===== src/rtl/inst_loader.sv =====
`default_nettype none
// ============================================================================
// Module      : inst_loader
// Description : Streams 32-bit instruction words into instruction memory at
//               consecutive word addresses, then primes the core PC with the
//               program base and releases the core via tbStart/initInstAddr.
//               Optional trailer checksum stage: INST_LOADER_CHECKSUM_EN.
// Revision    : 1.0 - initial release
// ============================================================================
module inst_loader #(
  parameter int DEPTH_WORDS = 64,
  parameter int CNT_W       = 16
) (
  input  logic             clk,
  input  logic             rst_n,
  input  logic             loadStart,
  input  logic [31:0]      baseAddr,
  input  logic [CNT_W-1:0] wordCount,
  input  logic [31:0]      inData,
  input  logic             inValid,
  output logic             inReady,
  output logic             memWrEn,
  output logic [31:0]      memWrAddr,
  output logic [31:0]      memWrData,
  output logic             tbStart,
  output logic [31:0]      initInstAddr,
  output logic             busy,
  output logic             error
);

  typedef enum logic [2:0] {
    S_IDLE  = 3'd0,
    S_LOAD  = 3'd1,
    S_CHK   = 3'd2,
    S_PRIME = 3'd3,
    S_RUN   = 3'd4,
    S_ERR   = 3'd5
  } state_t;

  localparam logic [CNT_W-1:0] c_depth = CNT_W'(DEPTH_WORDS);

`ifdef INST_LOADER_CHECKSUM_EN
  // The last program word is followed by a checksum trailer.
  localparam state_t c_loadDone = S_CHK;
`else
  localparam state_t c_loadDone = S_PRIME;
`endif

  state_t           r_state;
  logic [31:0]      r_base;
  logic [CNT_W-1:0] r_count;
  logic [CNT_W-1:0] r_idx;
  logic             r_inReady;
  logic             r_memWrEn;
  logic [31:0]      r_memWrAddr;
  logic [31:0]      r_memWrData;
  logic             r_tbStart;
  logic [31:0]      r_initInstAddr;
  logic             r_busy;
  logic             r_error;
`ifdef INST_LOADER_CHECKSUM_EN
  logic [31:0]      r_csum;
`endif

  state_t w_next;
  logic   w_start;
  logic   w_hs;
  logic   w_last;

  // Shared load-request decision used from IDLE, ERR and RUN.
  function automatic state_t decideStart(input logic [1:0] lsb, input logic [CNT_W-1:0] cnt);
    if (lsb != 2'b00 || cnt > c_depth) return S_ERR;
    else if (cnt == '0)                return S_PRIME;
    else                               return S_LOAD;
  endfunction

  assign w_hs   = r_inReady & inValid;
  assign w_last = (r_idx == r_count - 1'b1);

  // Next-state decode; every output is registered from this next state.
  always_comb begin
    w_next  = r_state;
    w_start = 1'b0;
    case (r_state)
      S_IDLE, S_ERR, S_RUN: begin
        if (loadStart) begin
          w_start = 1'b1;
          w_next  = decideStart(baseAddr[1:0], wordCount);
        end
      end
      S_LOAD: begin
        if (w_hs && w_last) w_next = c_loadDone;
      end
`ifdef INST_LOADER_CHECKSUM_EN
      S_CHK: begin
        if (w_hs) w_next = (inData == r_csum) ? S_PRIME : S_ERR;
      end
`endif
      S_PRIME: w_next = S_RUN;
      default: w_next = r_state;
    endcase
  end

  // State register, registered output decode and the write datapath.
  always_ff @(posedge clk or negedge rst_n) begin
    if (!rst_n) begin
      r_state        <= S_IDLE;
      r_base         <= '0;
      r_count        <= '0;
      r_idx          <= '0;
      r_inReady      <= 1'b0;
      r_memWrEn      <= 1'b0;
      r_memWrAddr    <= '0;
      r_memWrData    <= '0;
      r_tbStart      <= 1'b0;
      r_initInstAddr <= '0;
      r_busy         <= 1'b0;
      r_error        <= 1'b0;
`ifdef INST_LOADER_CHECKSUM_EN
      r_csum         <= '0;
`endif
    end else begin
      r_state   <= w_next;
      r_inReady <= (w_next == S_LOAD) || (w_next == S_CHK);
      r_busy    <= (w_next == S_LOAD) || (w_next == S_CHK) || (w_next == S_PRIME);
      r_tbStart <= (w_next == S_RUN);
      // ERR is only left through an accepted loadStart, so this is sticky.
      r_error   <= (w_next == S_ERR);
      r_memWrEn <= 1'b0;

      if (w_start) begin
        r_base  <= baseAddr;
        r_count <= wordCount;
        r_idx   <= '0;
`ifdef INST_LOADER_CHECKSUM_EN
        r_csum  <= '0;
`endif
      end

      if (r_state == S_LOAD && w_hs) begin
        r_memWrEn   <= 1'b1;
        r_memWrData <= inData;
        r_memWrAddr <= r_base + (32'(r_idx) << 2);
        r_idx       <= r_idx + 1'b1;
`ifdef INST_LOADER_CHECKSUM_EN
        r_csum      <= r_csum ^ inData;
`endif
      end

      // PC is presented during PRIME so the core captures it before release.
      if (w_next == S_PRIME) r_initInstAddr <= w_start ? baseAddr : r_base;
    end
  end

  assign inReady      = r_inReady;
  assign memWrEn      = r_memWrEn;
  assign memWrAddr    = r_memWrAddr;
  assign memWrData    = r_memWrData;
  assign tbStart      = r_tbStart;
  assign initInstAddr = r_initInstAddr;
  assign busy         = r_busy;
  assign error        = r_error;

endmodule
`default_nettype wire

===== config.mk =====
export PLATFORM = ihp-sg13g2
export DESIGN_NAME = inst_loader
export DESIGN_NICKNAME = d
export VERILOG_FILES = /design/src/rtl/inst_loader.sv
export SDC_FILE = /design/constraint.sdc
export NUM_CORES = 1
export LEC_CHECK = 0
export BUFFER_PORTS_ARGS = -buffer_cell sg13g2_buf_4
export CORE_MARGIN = 20
export CORE_UTILIZATION = 60
export DETAILED_ROUTE_END_ITERATION = 12
export PLACE_DENSITY = 0.85
export SETUP_SLACK_MARGIN = 0.4
export SKIP_CTS_REPAIR_TIMING = 1
export SYNTH_ARGS = -nofsm -noshare
export SYNTH_HDL_FRONTEND = slang
export SYNTH_SLANG_ARGS = --single-unit

===== constraint.sdc =====
create_clock -name clk -period 2.8 [get_ports clk]
set_input_delay 0.14 -clock clk [delete_from_list [all_inputs] [get_ports clk]]
set_output_delay 0.14 -clock clk [all_outputs]
set_load 0.02 [all_outputs]

Yosys cells after proc, flatten, opt, wreduce, memory -nomap -nowiden. Cells that the tools add are included. W data, S select, Z words.

ROM bits: 0. Memories kept: 0. Input port bits: 84. Latch bits: 0. Register bits: 168. RAM bits: 0.

Shift operators: 0. Magnitude comparators: 1. Add/subtract/negate cells: 3. Multipliers: 0. Mux-type cells: 11. Div/mod/pow operators: 0. Reductions and logical operators: 10. Eq/ne operators: 10. Bitwise operators: 1.

Operator list (number): $add A32 B18 Y32 (1); $mux W16 (2); $mux W32 (1); $add A16 B1 Y16 const B (1); $eq A16 B16 Y1 (1); $gt A16 B7 Y1 const B (1); $logic_not A16 Y1 (1); $sub A16 B1 Y16 const B (1); $eq A3 B3 Y1 const B (4); $eq A3 B2 Y1 const B (3); $mux W3 (3); $pmux W3 S3 (1); $eq A3 B1 Y1 const B (2); $reduce_bool A2 Y1 (2); $logic_not A3 Y1 (1); $logic_or A1 B1 Y1 (3); $mux W1 (3); $reduce_or A3 Y1 (1); $logic_and A1 B1 Y1 (2); $mux W2 (1); $and A1 B1 Y1 (1).

Depth between registers and ports, before layout. Gate-level depths: netlist of the first run.

Word-level depth: 8. Mapped depth: 13.

Worst setup path before layout of the first run. Ideal clock, no wire load.

Kind: flip-flop to flip-flop. From: register r_count[1]. To: register r_initInstAddr[10], in the netlist initInstAddr[10]. Cell stages (with the launch flop): 12. Slack: 1.044 ns. Data arrival time: 1.634 ns. Buffers on the path: 3. Clock period less this slack: 1.756 ns. Path through: dfrbpq_1 > or4_1 > buf_4 > nor4_2 > and4_1 > a21oi_1 > nor4_1 > nor4_2 > nor2_2 > buf_8 > buf_16 > mux2_1.

Word-level cells in the longest chain between the ends: 6.

RTL lines: start: declaration (RTL line 51) `logic [CNT_W-1:0] r_count;`; start signal: assignment (RTL line 133) `r_count <= wordCount;`; $sub A16 B1 Y16 (RTL line 78) `assign w_last = (r_idx == r_count - 1'b1);`; $eq A16 B16 Y1 (RTL line 78); $logic_and A1 B1 Y1 (RTL line 92) `if (w_hs && w_last) w_next = c_loadDone;`; $mux W3 (RTL line 92); $pmux W3 S3 (RTL line 84) `case (r_state)`; $eq A3 B2 Y1 (RTL line 151) `if (w_next == S_PRIME) r_initInstAddr <= w_start ? baseAddr : r_base;`; end signal: assignment (RTL line 151); end: declaration (RTL line 58) `logic [31:0] r_initInstAddr;`.

No other way between the ends. A chain may end at the register's enable or synchronous reset.

Worst setup path after layout of the first run.
From: register r_idx[3]. To: register r_memWrAddr[31], in the netlist memWrAddr[31].

Word-level cells in the longest chain between the ends: 1.

RTL lines: start: declaration (RTL line 52) `logic [CNT_W-1:0] r_idx;`; start signal: assignment (RTL line 144) `r_idx <= r_idx + 1'b1;`; $add A32 B18 Y32 (RTL line 143) `r_memWrAddr <= r_base + (32'(r_idx) << 2);`; end signal: assignment (RTL line 143); end: declaration (RTL line 55) `logic [31:0] r_memWrAddr;`.

No other way between the ends.

==> results.json, run 1 <==
{
  "outcome": "finished, violations left",
  "violations": "max-fanout violations",
  "root_buffer": "buf_8",
  "initial_core_util": 0.615,
  "antenna_cells": 0,
  "slew_headroom": 0.853,
  "path_max_fanout": 8,
  "syn_inst": 772,
  "cts_buffer_depth": 3,
  "clock-sinks": 168,
  "tightest_slew_ns": 0.368,
  "synth_top_area_frac": 0.545,
  "cts_tree": "built",
  "synth.distinct_cells": 33,
  "grt_pass1_wl_mm": 48.5,
  "syn_nets": 856,
  "final.setup.worst_slack_ns": 0.619,
  "antenna_found_initial": 0,
  "drt_iter0_drc": 522,
  "pre_cts_slack_ns": 0.401,
  "synth_warnings": 1,
  "hp-class": "in2reg",
  "dp_hpwl_mm": 24.6,
  "period_share": 0.779,
  "synth_area_leaders": "dfrbpq_1 54%, mux2_1 13%, o21ai_1 4.3%",
  "die_y_um": 199,
  "vias": 7169,
  "report.final.setup_viol": 0,
  "clk_latency_ns": 0.37,
  "finalHoldViolCount": 0,
  "worstSetupEndpointType": "flip-flop",
  "max_freq_mhz": 458,
  "timing.reg2reg.setup_slack_ns": 0.62,
  "dieArea_mm2": 0.0395,
  "r2r_cells": 10,
  "place_congestion": 0.567,
  "synth-seq-area-share": 0.545,
  "numCtsBuffers": 49,
  "wl_metal4_mm": 1.61,
  "yosysMostFrequentCell": "dfrbpq_1",
  "rows": 41,
  "pin_count": 185,
  "synth.avg_cell_area_um2": 19.6,
  "start_kind": "flip-flop",
  "rsz0062_at_grt": "no",
  "netlist_area_mm2": 0.0151,
  "totalWireLength_mm": 35.0,
  "max-cap-violations": 0,
  "drive_gt1_frac": 0.217,
  "yosys_most_used_dff": "dfrbpq_1",
  "htreeDepth": 5,
  "routedLengthmetal2_mm": 19.1,
  "critical_path_required_ns": 3.04,
  "synth_common_cells": "168 x dfrbpq_1, 112 x mux2_1, 76 x nand2_1",
  "clkTransAtPathRegs_ns": 0.03,
  "crit_type": "reg2reg",
  "nets": 1191,
  "min_to": "r_idx[14]$_DFFE_PN0P_",
  "first_global_vias": 6789,
  "fin_crit_ns": 2.18,
  "tap_cells": 0,
  "slew_viol_final": 0,
  "antenna_left": 0,
  "grt_usage": 0.107,
  "post_drt_wl_per_cell_um": 31.4,
  "irDropWorstVdd_mv": 9.24,
  "instances_no_fill": 1113,
  "r2r_start": "r_idx[3]$_DFFE_PN0P_",
  "area_growth_pct": 36.3,
  "critPathArrivalTime_ns": 2.42,
  "hold_path_depth": 6,
  "wl_metal3_mm": 14.2,
  "vias_per_cell": 6.44,
  "finalClockSkew_ns": 0.00719,
  "min_from": "inValid",
  "drc": 0,
  "yosys.area.top_type": "dfrbpq_1",
  "drt_pre_antenna_iters": 4,
  "synth-seq-cells": 168,
  "die_w_um": 199,
  "rr_endpoint": "memWrAddr[31]$_DFFE_PN0P_",
  "core_mm2": 0.0245,
  "grt_overflow": 0,
  "leakage_nw": 475,
  "powerDensity_mw_per_mm2": 287,
  "fin_setup_tns_ns": 0,
  "port_buffers": 184,
  "grt_max_degree": 17,
  "dp.cells": 968,
  "drv_fanout": 1
}
## sequential cells by signal, indices dropped and copies added (netlist names)
name and cells:
inReady 1, tbStart 1, r_state 3, memWrEn 1, r_idx 16, initInstAddr 32, r_base 32, error 1
memWrData 32, r_count 16, busy 1, memWrAddr 32
## report_power, final
part,internal [mW],switching (mW)
Sequential,3.23,0.00228
Combinational,0.126,0.0687
Clock,1.70,0.785
## cells by family after synthesis
kind of cell / synth area share
XOR/XNOR: 0.0481
buffers and inverters: 0.0508
multiplexers: 0.135
AND/OR/NAND/NOR: 0.128
AO/OA/AOI/OAI: 0.0933
flip-flops: 0.545
## routing by layer
metal	share of wire	up-vias	track usage
Metal5	0.00071	-	0
Metal4	0.046	4	0.00159
Metal3	0.41	311	0.161
Metal2	0.55	3355	0.277
Metal1	-	3499	-
## metrics by stage
step / utilization / instance area (µm²) / hold slack (ns) / power, mW
floorplan: - / 15100 / 0.236 / 3.27
global placement: 0.719 / 17700 / 0.274 / 3.37
detailed placement: 0.719 / 17700 / 0.281 / 3.37
CTS: 0.782 / 19200 / -0.0779 / 5.84
global route: 0.839 / 20600 / 0.271 / 6.04
finish: 0.839 / 20600 / 0.246 / 5.91
## layout by cell type, fill, tap and decap left out, types with 31 or more instances in the layout
| master | count |
|---|---|
| buf_1 | 73 |
| dfrbpq_1 | 168 |
| xnor2_1 | 38 |
| a21oi_1 | 34 |
| buf_4 | 184 |
| dlygate4sd3_1 | 82 |
| nand3_1 | 31 |
| nor2_1 | 33 |
| mux2_1 | 112 |
| nand2_1 | 76 |
| o21ai_1 | 71 |
| buf_8 | 33 |
## layout make-up
class | count | area, µm²
clock buffers | 49 | 1500
clock inverters | 8 | 43.5
fillers | 718 | 3960
inverters | 22 | 120
multi-input cells | 522 | 6110
flip-flops and latches | 168 | 8230
repair buffers | 344 | 4580
## worst max path at each step
| stage | endpoint | startpoint | depth (start not counted) | slack, ns |
|---|---|---|---|---|
| after floorplan | initInstAddr[10]$_DFFE_PN0P_ | r_count[1]$_DFFE_PN0P_ | 11 | 1.04 |
| after global placement | initInstAddr[31]$_DFFE_PN0P_ | r_count[1]$_DFFE_PN0P_ | 10 | 0.56 |
| after detailed placement | initInstAddr[30]$_DFFE_PN0P_ | r_count[1]$_DFFE_PN0P_ | 10 | 0.40 |
| after CTS | initInstAddr[30]$_DFFE_PN0P_ | r_count[1]$_DFFE_PN0P_ | 10 | 0.40 |
| after global routing | memWrAddr[31]$_DFFE_PN0P_ | r_idx[3]$_DFFE_PN0P_ | 10 | 0.44 |
| final | memWrAddr[31]$_DFFE_PN0P_ | r_idx[3]$_DFFE_PN0P_ | 10 | 0.62 |
## critical path: stages, from the launching register on
cell and delay (ns):
dfrbpq_1 0.29, xnor2_1 0.15, nor3_1 0.17, a21o_1 0.19, a21oi_1 0.12, o21ai_1 0.14
o21ai_1 0.22, a21oi_1 0.30, buf_1 0.23, a21o_1 0.15, nand4_1 0.10
No activity file was read; power rests on OpenSTA's default activity.
==> inputs of run 2 (changes only) <==
- CORE_UTILIZATION: 60 -> 50
- PLACE_DENSITY: 0.85 -> 0.75
- clock period: 2.8 -> 1.9 ns (I/O delays scaled with it)
==> results.json, run 2 (same netlist as run 1, synthesis figures left out) <==
{
  "period_share": 0.969,
  "wl_metal3_mm": 15.4,
  "rsz0062_at_grt": "yes",
  "worstSetupEndpointType": "flip-flop",
  "critPathTopFamily": "simple AND/OR/NAND/NOR gates",
  "die_y_um": 214,
  "port_buffers": 184,
  "root_buffer": "buf_8",
  "fin_area_mm2": 0.0211,
  "dieArea_mm2": 0.0457,
  "drt_iter0_drc": 287,
  "finalClockSkew_ns": 0.00505,
  "drt_pre_antenna_iters": 4,
  "violations": "max-fanout violations",
  "area_growth_pct": 39.7,
  "antenna_left": 0,
  "p_total_mw": 8.72,
  "most-common-layout-cells": "190 x buf_4, 160 x dfrbpq_1, 112 x mux2_1, 82 x dlygate4sd3_1, 79 x buf_1",
  "grt_pass1_wl_mm": 45.2,
  "hp-class": "in2reg",
  "nets": 1221,
  "cpMaxStageDelayCell": "or4_1",
  "fin_setup_tns_ns": 0,
  "drive_gt1_frac": 0.255,
  "htreeDepth": 5,
  "fin_crit_ns": 1.84,
  "vias": 6790,
  "post_drt_wl_per_cell_um": 29.0,
  "pin_count": 185,
  "tap_cells": 0,
  "numCtsBuffers": 49,
  "max-cap-violations": 0,
  "slew_viol_final": 0,
  "die_w_um": 214,
  "outcome": "finished, violations left",
  "totalWireLength_mm": 33.1,
  "leakage_nw": 732,
  "core_mm2": 0.0295,
  "rows": 45,
  "dp.cells": 983,
  "dp_hpwl_mm": 23.4,
  "instances_no_fill": 1143,
  "final_common_cell": "buf_4",
  "place_area_mm2": 0.0179,
  "powerDensity_mw_per_mm2": 413,
  "vias_per_cell": 5.94,
  "crit_type": "reg2reg",
  "final.setup.worst_slack_ns": 0.0598,
  "first_global_vias": 6600,
  "path_max_fanout": 8,
  "drc": 0,
  "crit_path_max_incr_delay_ns": 0.24,
  "clk_latency_ns": 0.37,
  "antenna_cells": 0,
  "clkTransAtPathRegs_ns": 0.03,
  "max_freq_mhz": 543,
  "slew_headroom": 0.887,
  "routedLengthmetal2_mm": 17.1,
  "pre_cts_slack_ns": -0.0196,
  "worstPathCellList": "or4_1, nor4_2, buf_2, buf_2, mux2_1, a22oi_1, or4_1, nor4_2, nor2_2, buf_8, buf_8, mux2_1",
  "critical_path_required_ns": 2.15,
  "clock-sinks": 168,
  "cts_buffer_depth": 3,
  "whs_ns": 0.0935,
  "finalHoldViolCount": 0,
  "cts_tree": "built",
  "post-route-util": 0.716,
  "irDropWorstVdd_mv": 13.3,
  "report.final.setup_viol": 0,
  "grt_max_degree": 17,
  "tightest_slew_ns": 0.282,
  "antenna_found_initial": 0,
  "place_congestion": 0.525,
  "grt_usage": 0.0864,
  "wl_metal4_um": 578,
  "start_kind": "flip-flop",
  "grt_overflow": 0,
  "critPathArrivalTime_ns": 2.09,
  "drv_fanout": 1,
  "path_buf_inv": 4,
  "final.fill_count": 1216,
  "initial_core_util": 0.512
}
[run 2: changes by cell type in the layout (fill, tap and decap cells not counted), sizes merged]
| cell | previous run | this run |
|---|---|---|
| buf | 311 | 341 |
[run 2: path summary, 6_finish.rpt]
check / slack, ns / endpoint / start / depth (start not counted)
setup / recovery: 0.06 / initInstAddr[24]$_DFFE_PN0P_ / r_count[0]$_DFFE_PN0P_ / 12
hold / removal: 0.09 / r_state[2]$_DFF_PN0_ / loadStart / 4
setup reg to reg: 0.06 / initInstAddr[24]$_DFFE_PN0P_ / r_count[0]$_DFFE_PN0P_ / 12
hold reg to reg: 0.28 / memWrAddr[19]$_DFFE_PN0P_ / memWrAddr[19]$_DFFE_PN0P_ / 2
max in group asynchronous: 0.93 / memWrData[30]$_DFFE_PN0P_ / rst_n / 5
min in group asynchronous: 0.30 / memWrAddr[28]$_DFFE_PN0P_ / rst_n / 2
[run 2: tightest hold or removal path, cell delays in order]
cell and delay [ns]:
buf_4 0.06, nor2b_1 0.10, nand2b_1 0.05, a22oi_1 0.10
[run 2: metal layers]
metal,share of wire,global-route usage,vias up
Metal5,0.00060,0,-
Metal4,0.017,0.000781,2
Metal3,0.47,0.152,107
Metal2,0.52,0.197,3128
Metal1,-,-,3553
[run 2: layout make-up]
class                   count  area [µm²]  area share
inverters                  22         120     0.00568
clock inverters             8        43.5     0.00206
flip-flops and latches    168        8240       0.391
repair buffers            374        4980       0.236
multi-input cells         522        6210       0.294
clock buffers              49        1500      0.0713
[run 2: power breakdown]
part / internal [mW] / total [mW] / switching (mW)
Clock: 2.51 / 3.67 / 1.16
Sequential: 4.76 / 4.76 / 0.00313
Combinational: 0.187 / 0.286 / 0.0995
==> inputs of run 3 (changes only) <==
- CORE_MARGIN: 20 -> 22
==> results.json, run 3 (same netlist as run 1, synthesis figures left out) <==
{
  "outcome": "finished, violations left",
  "violations": "max-fanout violations, negative setup slack",
  "vias_per_cell": 6.02,
  "pin_count": 185,
  "numCtsBuffers": 49,
  "rows": 45,
  "die_y_um": 218,
  "grt_usage": 0.0835,
  "dieArea_mm2": 0.0474,
  "powerDensity_mw_per_mm2": 405,
  "max-cap-violations": 0,
  "crit_top_cell": "nor4_2",
  "fin_crit_ns": 1.92,
  "worstPathCellList": "or4_1, nor4_2, buf_2, nand4_1, buf_2, nor4_2, nor4_2, nor4_2, nor2_2, buf_4, buf_8, buf_1, mux2_1",
  "p_sw_mw": 1.25,
  "drt_iter0_drc": 350,
  "max_freq_mhz": 522,
  "grt_overflow": 0,
  "place_area_mm2": 0.0179,
  "cts_tree": "built",
  "core_mm2": 0.0295,
  "tightest_slew_ns": 0.253,
  "seq_power_share": 0.547,
  "vias": 7019,
  "area_growth_pct": 42.4,
  "initial_core_util": 0.512,
  "critical_path_required_ns": 2.16,
  "critPathArrivalTime_ns": 2.17,
  "drt_pre_antenna_iters": 4,
  "whs_ns": 0.109,
  "totalWireLength_mm": 33.6,
  "fin_area_mm2": 0.0215,
  "crit_type": "reg2reg",
  "start_kind": "flip-flop",
  "path_buf_inv": 5,
  "antenna_cells": 0,
  "die_w_um": 218,
  "final_common_cell": "buf_4",
  "hp-class": "in2reg",
  "clkTransAtPathRegs_ns": 0.03,
  "pwr-share-comb": 0.033,
  "antenna_left": 0,
  "cts_buffer_depth": 3,
  "slew_headroom": 0.899,
  "irDropWorstVdd_mv": 7.76,
  "rsz0062_at_grt": "yes",
  "nets": 1243,
  "grt_pass1_wl_mm": 45.6,
  "path_max_fanout": 6,
  "post-route-util": 0.730,
  "final.setup.worst_slack_ns": -0.0157,
  "dp.cells": 982,
  "drc": 0,
  "clock-sinks": 168,
  "clk_latency_ns": 0.37,
  "worstSetupEndpointType": "flip-flop",
  "slew_viol_final": 0,
  "p_clk_frac": 0.420,
  "report.final.setup_viol": 2,
  "finalHoldViolCount": 0,
  "tap_cells": 0,
  "port_buffers": 184,
  "critPathTopFamily": "simple AND/OR/NAND/NOR gates",
  "p_int_mw": 7.46,
  "finalClockSkew_ns": 0.00917,
  "cpMaxStageDelayCell": "or4_1",
  "dp_hpwl_mm": 23.6,
  "place_congestion": 0.591,
  "crit_path_max_incr_delay_ns": 0.26,
  "drv_fanout": 1,
  "leakage_nw": 716,
  "grt_max_degree": 17,
  "antenna_found_initial": 0,
  "period_share": 1.01,
  "root_buffer": "buf_8",
  "instances_no_fill": 1165,
  "post_drt_wl_per_cell_um": 28.8,
  "first_global_vias": 6642,
  "htreeDepth": 5,
  "drive_gt1_frac": 0.273,
  "swShare": 0.144,
  "most-common-layout-cells": "189 x buf_4, 148 x dfrbpq_1, 112 x mux2_1, 95 x buf_1, 82 x dlygate4sd3_1"
}
[run 3: worst paths after layout]
path	slack (ns)	endpoint	start	cells after the start
hold / removal	0.11	r_state[2]$_DFF_PN0_	loadStart	4
hold reg to reg	0.28	memWrAddr[5]$_DFFE_PN0P_	memWrAddr[5]$_DFFE_PN0P_	2
setup reg to reg	-0.02	initInstAddr[0]$_DFFE_PN0P_	r_count[3]$_DFFE_PN0P_	13
min in group asynchronous	0.33	memWrAddr[16]$_DFFE_PN0P_	rst_n	2
setup / recovery	-0.02	initInstAddr[0]$_DFFE_PN0P_	r_count[3]$_DFFE_PN0P_	13
max in group asynchronous	0.95	memWrAddr[19]$_DFFE_PN0P_	rst_n	5
[run 3: area by class of cell]
cell class | instances | area [µm²]
clock buffers | 49 | 1500
clock inverters | 8 | 43.5
fillers | 1185 | 7970
inverters | 22 | 123
multi-input cells | 522 | 6240
flip-flops and latches | 168 | 8270
repair buffers | 396 | 5330
[run 3: routing by layer]
layer | vias to the layer above | global-route usage | wire, µm | part of all wire
Metal1 | 3597 | - | - | -
Metal2 | 3301 | 0.190 | 17200 | 0.51
Metal3 | 121 | 0.148 | 15800 | 0.47
Metal4 | 0 | 0.0000930 | 638 | 0.019
Metal5 | - | 0 | 0 | 0
[run 3: power by group through the flow]
stage          Clock (mW)  Combinational (mW)  Sequential [mW]
6_report             3.66               0.285             4.76
5_1_grt              3.86               0.304             4.76
4_1_cts              3.68               0.173             4.76
3_5_place_dp            0               0.172             4.80
3_3_place_gp            0               0.170             4.80
2_1_floorplan           0              0.0134             4.80
[run 3: metrics by stage]
stage,total power [mW],setup TNS (ns),setup slack [ns]
finish,8.71,-0.0293,-0.0157
global route,8.92,-3.05,-0.133
CTS,8.61,-0.0162,-0.0162
detailed placement,4.97,0,0.0165
global placement,4.97,0,0.0505
floorplan,4.82,0,0.208
[run 3: tightest hold or removal path, cell delays in order]
cell and delay, ns:
buf_4 0.06, nor2b_1 0.10, nand2b_1 0.06, a22oi_1 0.11
